### config.mk
export PLATFORM = asap7
export DESIGN_NAME = ipu_prog_loader
export DESIGN_NICKNAME = d
export VERILOG_FILES = /design/src/rtl/ipu_prog_loader.sv
export SDC_FILE = /design/constraint.sdc
export NUM_CORES = 1
export LEC_CHECK = 0
export BUFFER_PORTS_ARGS = -buffer_cell BUFx2_ASAP7_75t_R
export CORE_MARGIN = 1.2
export CORE_UTILIZATION = 59
export CORNER = BC
export DETAILED_ROUTE_END_ITERATION = 12
export PLACE_DENSITY = 0.88
export SYNTH_ARGS = -nofsm -noshare
export SYNTH_HDL_FRONTEND = slang
export SYNTH_SLANG_ARGS = --single-unit
### constraint.sdc
# times in ps, capacitances in fF
create_clock -name clk -period 220 [get_ports clk]
set_input_delay 22 -clock clk [delete_from_list [all_inputs] [get_ports clk]]
set_output_delay 22 -clock clk [all_outputs]
set_load 5 [all_outputs]
### src/rtl/ipu_prog_loader.sv
// ipu_prog_loader: framed byte stream -> little-endian 32-bit words on the IPU memory write port.
// Optional trailing XOR checksum byte when IPU_LOADER_CKSUM_EN is defined.
module ipu_prog_loader #(
  parameter int ADDR_W    = 5,
  parameter int BASE_ADDR = 0,
  parameter int MAX_WORDS = 32
) (
  input  logic              clk,
  input  logic              reset,
  input  logic [7:0]        in_data,
  input  logic              in_valid,
  output logic              in_ready,
  input  logic              load_start,
  output logic              mem_we,
  output logic [ADDR_W-1:0] mem_addr,
  output logic [31:0]       mem_wdata,
  output logic              cpu_hold,
  output logic              load_done,
  output logic              load_err,
  output logic [ADDR_W:0]   words_loaded
);
  typedef enum logic [2:0] {
    S_HDR_LO, S_HDR_HI, S_DATA, S_DONE, S_ERR
`ifdef IPU_LOADER_CKSUM_EN
    , S_CKSUM
`endif
  } state_t;
  state_t              r_state;
  logic [7:0]          r_cnt_lo;
  logic [ADDR_W:0]     r_n;
  logic [ADDR_W:0]     r_words;
  logic [1:0]          r_idx;
  logic [31:0]         r_asm;
  logic                r_mem_we;
  logic [ADDR_W-1:0]   r_mem_addr;
  logic [31:0]         r_mem_wdata;
  logic                r_cpu_hold;
  logic                r_load_done;
  logic                r_load_err;
  logic [15:0]         w_n;
  logic                w_last;
  assign w_n          = {in_data, r_cnt_lo};
  assign w_last       = (r_words + 1'b1) == r_n;
  assign in_ready     = reset && (r_state != S_DONE) && (r_state != S_ERR);
  assign mem_we       = r_mem_we;
  assign mem_addr     = r_mem_addr;
  assign mem_wdata    = r_mem_wdata;
  assign cpu_hold     = r_cpu_hold;
  assign load_done    = r_load_done;
  assign load_err     = r_load_err;
  assign words_loaded = r_words;
`ifdef IPU_LOADER_CKSUM_EN
  logic [7:0] r_ck;
  // running XOR of header and payload bytes, restarted by each new header
  always_ff @(posedge clk or negedge reset)
    if (!reset) r_ck <= '0;
    else if (r_state == S_HDR_LO && in_valid) r_ck <= in_data;
    else if ((r_state == S_HDR_HI || r_state == S_DATA) && in_valid) r_ck <= r_ck ^ in_data;
`endif
  // frame FSM with registered memory strobe and status outputs
  always_ff @(posedge clk or negedge reset)
    if (!reset) begin
      r_state     <= S_HDR_LO;
      r_cnt_lo    <= '0;
      r_n         <= '0;
      r_words     <= '0;
      r_idx       <= '0;
      r_asm       <= '0;
      r_mem_we    <= 1'b0;
      r_mem_addr  <= ADDR_W'(BASE_ADDR);
      r_mem_wdata <= '0;
      r_cpu_hold  <= 1'b1;
      r_load_done <= 1'b0;
      r_load_err  <= 1'b0;
    end else begin
      r_mem_we <= 1'b0;
      case (r_state)
        S_HDR_LO: if (in_valid) begin
          r_cnt_lo <= in_data;
          r_state  <= S_HDR_HI;
        end
        S_HDR_HI: if (in_valid) begin
          if (w_n == '0) begin
`ifdef IPU_LOADER_CKSUM_EN
            r_state <= S_CKSUM;
`else
            r_state     <= S_DONE;
            r_load_done <= 1'b1;
            r_cpu_hold  <= 1'b0;
`endif
          end else if (32'(w_n) > MAX_WORDS) begin
            r_state    <= S_ERR;
            r_load_err <= 1'b1;
          end else begin
            r_n     <= w_n[ADDR_W:0];
            r_state <= S_DATA;
          end
        end
        S_DATA: if (in_valid) begin
          r_asm[8*r_idx +: 8] <= in_data;
          r_idx <= r_idx + 2'd1;
          if (r_idx == 2'd3) begin
            r_mem_we    <= 1'b1;
            r_mem_wdata <= {in_data, r_asm[23:0]};
            r_mem_addr  <= ADDR_W'(BASE_ADDR) + r_words[ADDR_W-1:0];
            r_words     <= r_words + 1'b1;
            if (w_last) begin
`ifdef IPU_LOADER_CKSUM_EN
              r_state <= S_CKSUM;
`else
              r_state     <= S_DONE;
              r_load_done <= 1'b1;
              r_cpu_hold  <= 1'b0;
`endif
            end
          end
        end
`ifdef IPU_LOADER_CKSUM_EN
        S_CKSUM: if (in_valid) begin
          r_state     <= (in_data == r_ck) ? S_DONE : S_ERR;
          r_load_done <= in_data == r_ck;
          r_cpu_hold  <= in_data != r_ck;
          r_load_err  <= in_data != r_ck;
        end
`endif
        S_DONE, S_ERR: if (load_start) begin
          r_state     <= S_HDR_LO;
          r_cpu_hold  <= 1'b1;
          r_load_done <= 1'b0;
          r_load_err  <= 1'b0;
          r_words     <= '0;
          r_idx       <= '0;
          r_n         <= '0;
          r_asm       <= '0;
        end
        default: r_state <= S_HDR_LO;
      endcase
    end
endmodule
==> results of run 1 <==
==> worst max-delay path by stage <==
stage	to	slack, ps	cells after the start
after global placement	r_asm[1]	5	5
after CTS	in_ready	-0.9	6
after floorplan	words_loaded[4]	20	6
after detailed placement	r_asm[3]	0.5	5
final	mem_wdata[15]	-10	5
after global routing	in_ready	-11	5
==> cells in the final DEF (no fill, tap or decap), types with 4 or more instances in the layout <==
| master | n |
|---|---|
| DFFASRHQNx1_ASAP7_75t_R | 90 |
| TIEHIx1_ASAP7_75t_R | 90 |
| INVx1_ASAP7_75t_R | 83 |
| BUFx2_ASAP7_75t_R | 78 |
| OA21x2_ASAP7_75t_R | 39 |
| NAND2x1_ASAP7_75t_R | 39 |
| AO32x1_ASAP7_75t_R | 26 |
| BUFx3_ASAP7_75t_R | 23 |
| AO21x1_ASAP7_75t_R | 20 |
| NOR2x1_ASAP7_75t_R | 15 |
| AND2x2_ASAP7_75t_R | 13 |
| OAI21x1_ASAP7_75t_R | 13 |
| AND3x1_ASAP7_75t_R | 9 |
| OR2x2_ASAP7_75t_R | 9 |
| OR5x1_ASAP7_75t_R | 8 |
| OR3x1_ASAP7_75t_R | 7 |
| XOR2x2_ASAP7_75t_R | 5 |
| BUFx6f_ASAP7_75t_R | 5 |
| OA211x2_ASAP7_75t_R | 4 |
| AND4x1_ASAP7_75t_R | 4 |
| XNOR2x2_ASAP7_75t_R | 4 |
==> cell families (layout without fill, tap and decap cells) <==
| family | count (synthesis) | count (layout) | share of synthesized area, % |
|---|---|---|---|
| AOI/OAI and AO/OA | 115 | 115 | 19.7 |
| buffers and inverters | 106 | 198 | 8.46 |
| DFF | 90 | 90 | 52.4 |
| and+or+nand+nor | 116 | 116 | 16.9 |
| xor gates and xnor gates | 10 | 10 | 2.48 |
| other | 1 | 90 | 0.0671 |
==> worst register-to-register path, delay by kind of cell (launching register included) <==
family                 cells  stage delay [ps]
and+or+nand+nor            2               88
buffers and inverters      2               50
DFF                        1               61
AOI/OAI and AO/OA          1               18
==> power by group <==
part / internal, W / switching [W]
combinational: 0.000768 / 0.000923
sequential: 0.000930 / 0.000173
clock: 0.000141 / 0.000220
==> per-layer routing <==
layer	vias to the layer above	wire, um	GRT usage (%)	part of all wire, %
M3	402	685	20.1	52
M6	0	0	0	0
M2	2547	401	21.7	31
M4	54	183	3.14	14
M7	-	0	0	0
M1	1720	-	-	-
M5	0	43	2.86	3.3
==> through the flow <==
stage	worst slack, ps	instance area, um^2	hold WS [ps]	total power (W)	std cells
2_1_floorplan	20.3	69.1	-3.79	0.00241	527
3_3_place_gp	5.25	75.8	39.3	0.00271	658
3_5_place_dp	0.492	75.8	39.8	0.00274	658
4_1_cts	-0.853	79.0	0.155	0.00314	688
5_1_grt	-11.0	79.6	-0.166	0.00326	695
6_report	-9.82	79.6	-1.91	0.00316	695
==> state kept, by name, indices dropped and copies added (netlist names) <==
name / cells
r_n: 6
r_state: 3
words_loaded: 6
load_done: 1
cpu_hold: 1
r_cnt_lo: 8
r_asm: 24
mem_addr: 5
mem_wdata: 32
mem_we: 1
load_err: 1
r_idx: 2
==> layout make-up <==
class                   instances  area, um^2
clock buffers                  12        1.24
clock inverters                 4       0.583
fillers                       492        27.3
inverters                      83        3.63
multi-input cells             241        25.6
flip-flops and latches         90        34.1
well taps                      76        2.22
tie cells                      90        3.94
repair buffers                 99        8.33
==> repair_timing <==
item,4_1_cts,5_1_grt
endpoints found under the setup margin,25,35
endpoints found under the hold margin,55,12
hold buffers,8,3
resized for setup,2,3
pin swaps,2,3
setup buffers,6,4
==> impl.org, run 1 <==
** Run status
- The run finished, with violations left.
- Violated checks :: hold timing, setup timing

** Clock network
- The clock net in this run drives a total of 90 sinks.
- The root buffer cell chosen for the clock tree is BUFx2_ASAP7_75t_R.
- TritonCTS built the clock tree.
- Clock latency on the worst-skew pair :: 51 ps
- Number of buffers created by CTS :: 9
- The longest clock path from root to sink contains 2 buffers.
- In this run the number of H-tree levels came out at 3.
- Register clock-pin slew on the reported worst setup and hold paths :: 32 ps

** Floorplanning
- Die Outline Area :: 167 um^2
- During I/O placement, the number of pins put on the boundary was 60.
- After floorplanning, the core was sized to cover 107 um^2.
- After floorplanning, the core was divided into 38 placement rows.
- DIE HEIGHT :: 12.9 um
- Effective utilization at floorplan :: 60.9%
- In this run the horizontal extent of the chip is 12.9 um.

** Global route
- After global routing the overflow that remains totals 0.
- The number of global-route vias before repair was 4,337.
- GRT Util Overall :: 9.74%
- Entering global routing, the biggest net connects 91 pins.
- The first global-routing pass estimated 2.09 mm of wire.

** Setup path
- For the worst flop-to-flop path, the logic depth is 5.
- The worst setup path is launched from a flip-flop.
- Worst flop-to-flop path endpoint :: mem_wdata[15]
- The signal on the critical path passes through BUFx3 -> OR5x2 -> BUFx24 -> NAND2x1 -> OA21x2.
- The critical path is of the reg -> reg type.
- For flop-to-flop paths, the worst setup slack is -10 ps.
- Data on the critical path is required at its endpoint by 258 ps.
- On the critical path, the stage with the largest delay is an instance of DFFASRHQNx1_ASAP7_75t_R.
- The startpoint identified for the worst register-to-register timing path is r_state[1].
- Max stage delay on crit path :: 61 ps
- Crit. End Element :: flip-flop
- Tracing the worst setup path back leads to its startpoint at r_state[1].
- Cell type group with the largest total delay on the critical path :: simple AND/OR/NAND/NOR gates
- Of all nets on the critical path, the largest fanout is 56.
- Worst path arrival time :: 268 ps
- CP Buf/Inv Count :: 2

** Power
- PwrDens :: 39,600 nW/um^2
- Across the VDD grid, the largest voltage drop is 16,300 uV.
- In this run the static leakage power is 37.3 nW.

** Place
- Once detailed placement completed, the half-perimeter wirelength came to 949 um.
- Number of port buffers :: 59
- Final weighted congestion in routability-driven placement :: 0.579

** STA
- The routed design could run at a clock period as short as 230 ps.
- Final setup violating endpoints :: 19
- Fin. max-slew vios :: 0
- Hold timing on the final database bottoms out at a slack of -1.91 ps.
- For this run, the top clock speed supported by timing is 4350 MHz.
- The final critical path takes up 104% of the cycle.
- PnR worst setup slack :: -9.82 ps
- Summed negative setup slack over all endpoints :: -102 ps
- Measured against its own limit, the worst slew margin works out to 52.6%.
- For the pin with the worst max-slew slack, the measured transition is 152 ps.
- Across the routed clock network, the largest skew measured is 4.53 ps.
- The count of final hold-check violations is 7.
- Setup repair after global routing could not meet its margin everywhere.

** Yosys
- Number of distinct standard cells referenced by the synthesized netlist :: 37
- Most instantiated library cell after synthesis :: DFFASRHQNx1_ASAP7_75t_R
- The synthesized design contains 90 register bits.
- Biggest area consumer among synthesized cells :: DFFASRHQNx1_ASAP7_75t_R
- Counting instances in the post-synthesis netlist gives the leading cell types as DFFASRHQNx1_ASAP7_75t_R (90), INVx1_ASAP7_75t_R (83), NAND2x1_ASAP7_75t_R (40).
- After technology mapping, the gate count stands at 438.
- In the post-synthesis netlist, the biggest area contributors are DFFASRHQNx1_ASAP7_75t_R (52%), OA21x2_ASAP7_75t_R (6.1%), INVx1_ASAP7_75t_R (5.6%).
- After synthesis, the share of flip-flops with an asynchronous set or reset is 100%.
- Proportion of netlist area held by the largest area contributor :: 52.4%
- Count of synthesis-stage warnings from yosys :: 1
- Primary flip-flop cell chosen by synthesis mapping :: DFFASRHQNx1_ASAP7_75t_R
- Average instance area after synthesis :: 0.149 um^2
- After synthesis the cells add up to 65.2 um^2.
- Sequential cells were found to cover 52.4% of the synthesized design area.

** Drt
- Dividing the detail-routed wire length by the instance count gives 1.89 um.
- Wires add up to 1.31 mm.
- Across all layers, the routed design uses 4,723 vias.
- The count of nets left with antenna violations once routing finished came out at 0.
- The first detailed-routing pass took 4 iterations.
- In the routed layout, each cell is associated on average with a via count of 6.80.
- For this block, the initial DRC count from the detailed router was 149.
- In the routed design, unresolved DRC markers number 0.

** Final layout
- 0 antenna diodes ended up in the layout.
- Fraction of final layout cells sized beyond drive strength 1 :: 32.5%
- Final core area utilization :: 74.5%
- At the end of the flow, the number of nets in the layout was 626.
- Relative to the synthesized area, the layout overhead comes to 22.2%.

** Min path
- Min-Delay Path Class :: in -> async

** Run
- Across the run, the number of max-cap violations was 0.
No activity file was read; power rests on OpenSTA's default activity.
==> run 2, diff against run 1 <==
- ABC_AREA: not set -> 1
==> run 2 against run 1 <==
Compared with the run above: the flow finishes with violations (setup timing); design area up 9.6%; synthesized cell count is 12% higher; cell count increased by 10%; setup slack better by 4.7 ps; sequential cell count is the same; clock power fell by 3%; utilization decreased by 0.72 points; register-to-register slack gained 6 ps.
==> impl.org, run 2 <==
** Run status
- Result of the run :: finished, violations left
- Violated checks :: setup timing

** Global route
- Largest net degree at the start of global routing :: 51 (-44%)
- The global-route wire length before repair was 2.23 mm (+6.7%).
- GRT Util Overall :: 9.39% (-0.34 points)
- The aggregate global routing overflow came to 0 (unchanged).
- Vias in the first global route :: 4,578 (+5.6%)

** Yosys
- The async set or reset register ratio after synthesis came to 100% (unchanged).
- Most instantiated library cell after synthesis :: DFFASRHQNx1_ASAP7_75t_R
- Proportion of netlist area held by the largest area contributor :: 47.6% (-4.7 points)
- Netlist area before placement :: 71.6 um^2 (+9.9%)
- The synthesized design spends more area on one cell type than any other, namely DFFASRHQNx1_ASAP7_75t_R.
- Number of distinct standard cells referenced by the synthesized netlist :: 31 (-16%)
- Most frequent cells after synthesis :: DFFASRHQNx1_ASAP7_75t_R (90), INVx1_ASAP7_75t_R (62), AO21x1_ASAP7_75t_R (49)
- Cell types occupying the most area after synthesis :: DFFASRHQNx1_ASAP7_75t_R (48%), AOI21x1_ASAP7_75t_R (6.0%), AO21x1_ASAP7_75t_R (6.0%)
- The number of cells produced by synthesis is 489 (+12%).
- The sequential cell area fraction in the yosys report was 47.6% (-4.7 points).
- Primary flip-flop cell chosen by synthesis mapping :: DFFASRHQNx1_ASAP7_75t_R
- Flops & latches, synth :: 90 (unchanged)
- The Yosys warning count was 1 (unchanged).
- Average instance area after synthesis :: 0.146 um^2 (-1.5%)

** STA
- Final setup skew :: 3.45 ps (-1.08 ps)
- Final hold violation count :: 0 (-7)
- The slew at the pin closest to its max-slew limit was 122 ps (-29.5 ps).
- PnR worst setup slack :: -5.13 ps (+4.70 ps)
- Achievable frequency :: 4440 MHz (+2.1%)
- Final setup violating endpoints :: 6 (-13)
- Relative max-transition margin :: 61.9% (+9.2 points)
- The sum of negative setup slack came to -19.4 ps (+82.4 ps).
- The final critical delay including setup and external delays is 225 ps (-4.70 ps).
- The number of max-slew violations in the final report was 0 (unchanged).
- The ratio of final minimum period to clock period came to 102% (-2.1 points).
- Setup repair after global routing could not meet its margin everywhere.

** Floorplanning
- The number of ports placed on the die boundary came to 60 (unchanged).
- The area of the die is 180 um^2 (+8.1%).
- Core area :: 118 um^2 (+11%)
- DIE WIDTH :: 13.4 um (+4.0%)
- Row count :: 40 (+5.3%)
- DIE HEIGHT :: 13.4 um (+4.0%)
- The initial cell density of the core came to 60.5% (-0.43 points).

** Power
- Relative contribution of sequential cells to total power :: 30.2% (-4.8 points)
- The net switching fraction of the power was 45.9% (+4.1 points).
- Total net switching power :: 0.00107 W (-18%)
- The part of the power in the clock network is 14.9% (+3.5 points).
- Internal cell power :: 0.00127 W (-31%)
- Leakage :: 45.5 nW (+22%)
- PwrDens :: 26,800 nW/um^2 (-32%)
- The combinational fraction of design power came to 54.9% (+1.3 points).
- Max VDD drop :: 9500 uV (-42%)

** Clock network
- Clock latency on the worst-skew pair :: 49 ps (about the same)
- The H-tree level count is 3 (unchanged).
- The clock transition time at the flip-flop clock pins of the worst setup and hold paths came to 21 ps (-11 ps).
- Root Driver :: BUFx4_ASAP7_75t_R
- The number of clock sinks was 90 (unchanged).
- TritonCTS clock tree :: built
- Deepest clock path buffer count :: 2 (unchanged)
- Number of buffers created by CTS :: 9 (unchanged)

** Drt
- DRT Pass-1 Iters :: 4 (unchanged)
- Total Wirelength :: 1.40 mm (+6.4%)
- Mean routed wirelength per cell :: 1.82 um (-3.5%)
- The number of nets with antenna violations after routing is 0 (unchanged).
- Ratio of routed vias to standard cells :: 6.45 (-5.0%)
- The total DRC errors in the routed layout came to 0 (unchanged).
- Overall via count from detail_route :: 4,944 (+4.7%)
- Number of design-rule violations left by the first detailed-router iteration :: 121 (-19%)

** Final layout
- The post-route core utilization came to 73.8% (-0.72 points).
- From synthesis to final layout, the design area changed by 21.9%.
- Leaving out fill and tap cells, the most frequent cells in the layout are DFFASRHQNx1_ASAP7_75t_R (90), TIEHIx1_ASAP7_75t_R (90), BUFx2_ASAP7_75t_R (74), INVx1_ASAP7_75t_R (61), AO21x1_ASAP7_75t_R (49).
- Number of filler instances in the final layout :: 504 (+2.4%)
- Number of antenna repair diodes :: 0 (unchanged)
- The number of nets in the layout came to 693 (+11%).
- Flip-flop count of the largest register, all copies and words added :: 32 (unchanged)
- Fraction of final layout cells sized beyond drive strength 1 :: 33.2% (+0.76 points)

** Place
- Final HPWL from detailed placement :: 1.03 mm (+8.4%)
- The global placement routability congestion was 0.595 (+2.7%).
- The number of I/O port buffers is 59 (unchanged).

** Min path
- The tightest min-delay check is of the in -> async type.

** Setup path
- Crit. End Element :: output port
- Startpoint class of the critical path :: flip-flop
- Number of cells traversed by the worst register-to-register path :: 11 (+6)
- Worst flop-to-flop path endpoint :: cpu_hold
- Worst path arrival time :: 203 ps (-64 ps)
- Data required time of the worst path :: 198 ps (-60 ps)
- The worst register-to-register path begins at words_loaded[0].
- Critical Path Fanout Max :: 5 (-91%)
- The critical path is of the reg -> out type.
- The minimum setup slack among reg-to-reg paths is -4 ps (+6 ps).

** Run
- MaxCap Viol Count :: 0 (unchanged)
==> run 2: layer usage <==
layer | GRT usage [%] | vias up | routed length (um) | part of all wire, %
M3 | 19.9 | 344 | 745 | 53
M4 | 2.90 | 41 | 175 | 13
M6 | 0 | 0 | 0 | 0
M7 | 0 | - | 0 | 0
M1 | - | 1850 | - | -
M5 | 1.76 | 0 | 30 | 2.1
M2 | 21.3 | 2709 | 444 | 32
==> run 2: area by class of cell <==
| type | count | area (um^2) | area share, % |
|---|---|---|---|
| tap | 80 | 2.33 | 2.67 |
| timing repair buffer | 117 | 10.0 | 11.5 |
| tie | 90 | 3.94 | 4.51 |
| clock inverter | 5 | 0.467 | 0.534 |
| inverter | 78 | 3.69 | 4.22 |
| sequential | 90 | 34.1 | 39.1 |
| clock buffer | 11 | 1.06 | 1.22 |
| multi-input combinational | 295 | 31.7 | 36.3 |
==> run 2: worst max-delay path by stage <==
stage | to | depth (start not counted) | slack, ps | start
after global placement | r_state[0] | 10 | 0.8 | words_loaded[0]
after floorplan | r_asm[16] | 11 | 1 | r_state[2]
after detailed placement | r_n[0] | 8 | -4 | r_state[2]
after global routing | in_ready | 7 | -11 | r_state[2]
after CTS | cpu_hold | 11 | -6 | words_loaded[0]
final | in_ready | 7 | -5 | r_state[2]
==> run 2: what timing repair did <==
item | in CTS | in global routing
setup buffers | 8 | 8
gates cloned | 0 | 0
gates resized for setup | 5 | 9
hold endpoints to repair | 16 | 3
hold buffers | 11 | 3
pin swaps | 8 | 12
setup endpoints to repair | 31 | 38
==> run 2: cells by family (layout without fill, tap and decap cells) <==
kind of cell           Yosys count  count (layout)  synth area share (%)
flip-flops                      90              90                  47.6
XOR/XNOR                         7               7                  1.59
buffers and inverters          103             211                  8.49
other                            1              90                0.0611
AO/OA/AOI/OAI                  141             141                  20.3
AND/OR/NAND/NOR                147             147                  21.9
==> run 2: power by group through the flow <==
| stage | Sequential [W] | Clock [W] | Combinational (W) |
|---|---|---|---|
| 6_report | 0.000708 | 0.000349 | 0.00129 |
| 5_1_grt | 0.000713 | 0.000367 | 0.00133 |
| 4_1_cts | 0.000706 | 0.000349 | 0.00118 |
| 3_5_place_dp | 0.000721 | 0 | 0.00110 |
| 3_3_place_gp | 0.000719 | 0 | 0.00108 |
| 2_1_floorplan | 0.000714 | 0 | 0.000990 |
==> run 2: through the flow <==
step	power (W)	worst slack (ps)	area (um^2)	cells	hold WS, ps
6_report	0.00234	-5.13	87.3	766	2.16
5_1_grt	0.00241	-11.4	87.3	766	0.493
4_1_cts	0.00223	-5.65	85.7	755	0.265
3_5_place_dp	0.00182	-4.33	82.5	720	21.9
3_3_place_gp	0.00180	0.847	82.5	720	22.6
2_1_floorplan	0.00170	1.21	75.5	578	-3.79
==> run 2: worst max-delay path, stage by stage, from the launching register on <==
cell and delay (ps):
DFFASRHQNx1_ASAP7_75t_R 56, INVx2_ASAP7_75t_R 11, OA21x2_ASAP7_75t_R 21, NOR2x2_ASAP7_75t_R 11
NAND2x2_ASAP7_75t_R 13, BUFx6f_ASAP7_75t_R 14, AND2x4_ASAP7_75t_R 13, BUFx6f_ASAP7_75t_R 13
==> run 3, diff against run 2 <==
- CORE_UTILIZATION: 59 -> 50
- PLACE_DENSITY: 0.88 -> 0.77
- RECOVER_POWER: not set -> 100
==> run 3 against run 2 <==
Compared with the run above: the run still ends with setup timing unresolved; cell count is 2.5% higher; worst hold slack better by 1.2 ps; global-route usage is 0.66 points lower; sequential cell count stayed put; first-iteration DRC count is 2.5% lower; critical path depth stayed put; sequential power is 0.6% lower; design area is 2.9% higher; clock skew is 0.74 ps higher; routed wire length is 2.7% higher; count of clock-buffer cells in the layout is 1 lower; total power is 1.8% higher; largest cell class unchanged.
==> impl.org, run 3 (same netlist as run 2, synthesis figures left out) <==
** STA
- Final setup violating endpoints :: 1 (-5)
- Tmin final :: 222 ps (-3.15 ps)
- Final hold violation count :: 0 (unchanged)
- Setup repair after global routing could not meet its margin everywhere.
- The ratio of final minimum period to clock period came to 101% (-1.4 points).
- The number of max-slew violations in the final report came to 0 (unchanged).
- PnR worst setup slack :: -1.98 ps (+3.15 ps)
- Relative max-transition margin :: 70.4% (+8.6 points)
- The slew at the pin closest to its max-slew limit is 94.7 ps (-27.4 ps).
- Achievable frequency :: 4510 MHz (+1.4%)
- Final setup skew :: 4.19 ps (+0.736 ps)

** Setup path
- Critical Path Fanout Max :: 5 (unchanged)
- Startpoint class of the critical path :: flip-flop
- The critical path required time was 198 ps (about the same).
- The setup path with the least slack is of type reg -> out.
- STA classifies the critical path endpoint as an output port.
- The arrival time at the worst endpoint came to 200 ps (-3 ps).

** Final layout
- The number of nets in the layout came to 706 (+1.9%).
- The library cells used most frequently in the layout, excluding fill and tap cells, are DFFASRHQNx1_ASAP7_75t_R (90), TIEHIx1_ASAP7_75t_R (90), BUFx2_ASAP7_75t_R (75), INVx1_ASAP7_75t_R (59), AO21x1_ASAP7_75t_R (48).
- Relative to the synthesized area, the layout overhead comes to 25.4%.
- Number of antenna repair diodes :: 0 (unchanged)
- The layout cell share with drive strength beyond 1 is 35.1% (+1.8 points).
- Flip-flop count of the largest register, all copies and words added :: 32 (unchanged)
- The post-route cell area is 89.8 um^2 (+2.9%).
- Final core area utilization :: 65.1% (-8.6 points)

** Place
- Instance area at placement :: 83.5 um^2 (+1.2%)
- Final weighted congestion in routability-driven placement :: 0.565 (-4.9%)
- Final HPWL from detailed placement :: 1.06 mm (+3.4%)
- The number of I/O port buffers was 59 (unchanged).

** Floorplanning
- The area of the die is 206 um^2 (+15%).
- The die extent in x was 14.4 um (+7.1%).
- The area inside the core boundary was 138 um^2 (+17%).
- The count of standard-cell rows is 43 (+7.5%).
- Effective utilization at floorplan :: 51.9% (-8.6 points)
- DIE HEIGHT :: 14.4 um (+7.1%)
- The number of ports placed on the die boundary was 60 (unchanged).

** Clock network
- Clock latency on the worst-skew pair :: 50 ps (about the same)
- Number of buffers created by CTS :: 9 (unchanged)
- The maximum number of buffers from clock root to sink came to 2 (unchanged).
- TritonCTS built the clock tree.
- H-tree levels :: 3 (unchanged)
- Root Driver :: BUFx4_ASAP7_75t_R
- The number of clock sinks was 90 (unchanged).
- Register clock-pin slew on the reported worst setup and hold paths :: 21 ps (about the same)

** Power
- The total chip power came to 0.00238 W (+1.8%).
- The design internal power was 0.00131 W (+3.3%).
- PwrDens :: 26,500 nW/um^2 (-1.0%)
- Relative contribution of sequential cells to total power :: 29.5% (-0.7 points)
- Clock network fraction of design power :: 16.1% (+1.2 points)
- The maximum ir drop on the vdd rail is 7440 uV (-22%).
- The combinational fraction of design power was 54.3% (-0.6 points).
- The net switching power figure came to 0.00107 W (about the same).
- The leakage power of the design is 48.2 nW (+6.1%).
- The net switching fraction of the power came to 45.1% (-0.80 points).

** Global route
- Gr ovfl total :: 0 (unchanged)
- The pin count of the biggest net entering global routing was 41 (-20%).
- The global-route wire length before repair is 2.36 mm (+5.7%).
- Vias in the first global route :: 4,742 (+3.6%)
- GRT Util Overall :: 8.74% (-0.66 points)

** Min path
- Min-Delay Path Class :: in -> reg

** Drt
- The detailed router's first-iteration violation count is 118 (-2.5%).
- Ratio of routed vias to standard cells :: 6.38 (-1.2%)
- The final wirelength was 1.43 mm (+2.7%).
- Overall via count from detail_route :: 5,008 (+1.3%)
- The total iterations of the first detailed-routing run is 4 (unchanged).
- Post-route DRC violation count :: 0 (unchanged)
- Mean routed wirelength per cell :: 1.83 um (+0.17%)
- Count of antenna-violating nets left after detailed routing :: 0 (unchanged)

** Run status
- The flow ran to the end, but the final reports show violations.
- The checks that failed: setup timing.

** Run
- MaxCap Viol Count :: 0 (unchanged)
[run 3: area by class of cell]
cell class                      count  area (um^2)
Clock buffer                       10         1.15
Clock inverter                      6        0.977
Fill cell                         695         48.1
Inverter                           78         3.70
Multi-Input combinational cell    296         32.0
Sequential cell                    90         34.1
Tap cell                           86         2.51
Tie cell                           90         3.94
Timing Repair Buffer              129         11.5
[run 3: worst paths after layout]
path / cells after the start / slack [ps] / end / start
worst min-delay path: 3 / 3 / r_cnt_lo[0] / in_data[0]
min in group asynchronous: 3 / 6 / mem_we / reset
worst max register to register: 10 / 0.5 / r_state[0] / words_loaded[1]
max in group asynchronous: 3 / 158 / cpu_hold / reset
worst min register to register: 1 / 40 / cpu_hold / cpu_hold
worst max-delay path: 7 / -2 / in_ready / r_state[2]
[run 3: per-layer routing]
layer  global-route usage, %  vias to the layer above  wire length, um
M5                      2.59                        0               37
M2                      19.5                     2789              522
M4                      2.07                       38              125
M1                         -                     1877                -
M3                      18.4                      304              748
M7                         0                        -                0
M6                         0                        0                0
[run 3: per-stage QoR]
stage / cells / setup slack, ps / setup TNS (ps) / hold slack [ps]
2_1_floorplan: 578 / 1.21 / 0 / -3.79
3_3_place_gp: 734 / 3.93 / 0 / 29.4
3_5_place_dp: 734 / 0.459 / 0 / 29.7
4_1_cts: 772 / -3.69 / -3.69 / 1.11
5_1_grt: 785 / -11.3 / -117 / 0.163
6_report: 785 / -1.98 / -1.98 / 3.36
[run 3: critical path, stage by stage (launching register included)]
cell and delay, ps:
DFFASRHQNx1_ASAP7_75t_R 56, INVx2_ASAP7_75t_R 11, OA21x2_ASAP7_75t_R 20, NOR2x2_ASAP7_75t_R 10, NAND2x2_ASAP7_75t_R 12, BUFx6f_ASAP7_75t_R 14
AND2x4_ASAP7_75t_R 13, BUFx6f_ASAP7_75t_R 13
[run 3: power groups by stage]
stage | registers, W | logic [W] | clock network (W)
2_1_floorplan | 0.000714 | 0.000990 | 0
3_3_place_gp | 0.000715 | 0.00115 | 0
3_5_place_dp | 0.000718 | 0.00116 | 0
4_1_cts | 0.000703 | 0.00120 | 0.000388
5_1_grt | 0.000710 | 0.00135 | 0.000407
6_report | 0.000704 | 0.00130 | 0.000384
[run 3: timing repair]
| item | 4_1_cts | 5_1_grt |
|---|---|---|
| hold buffers | 17 | 0 |
| setup buffers | 5 | 13 |
| setup endpoints to repair | 30 | 59 |
| cloned | 0 | 1 |
| gates resized for setup | 8 | 18 |
| pin swaps | 4 | 14 |
| hold endpoints to repair | 31 | 0 |
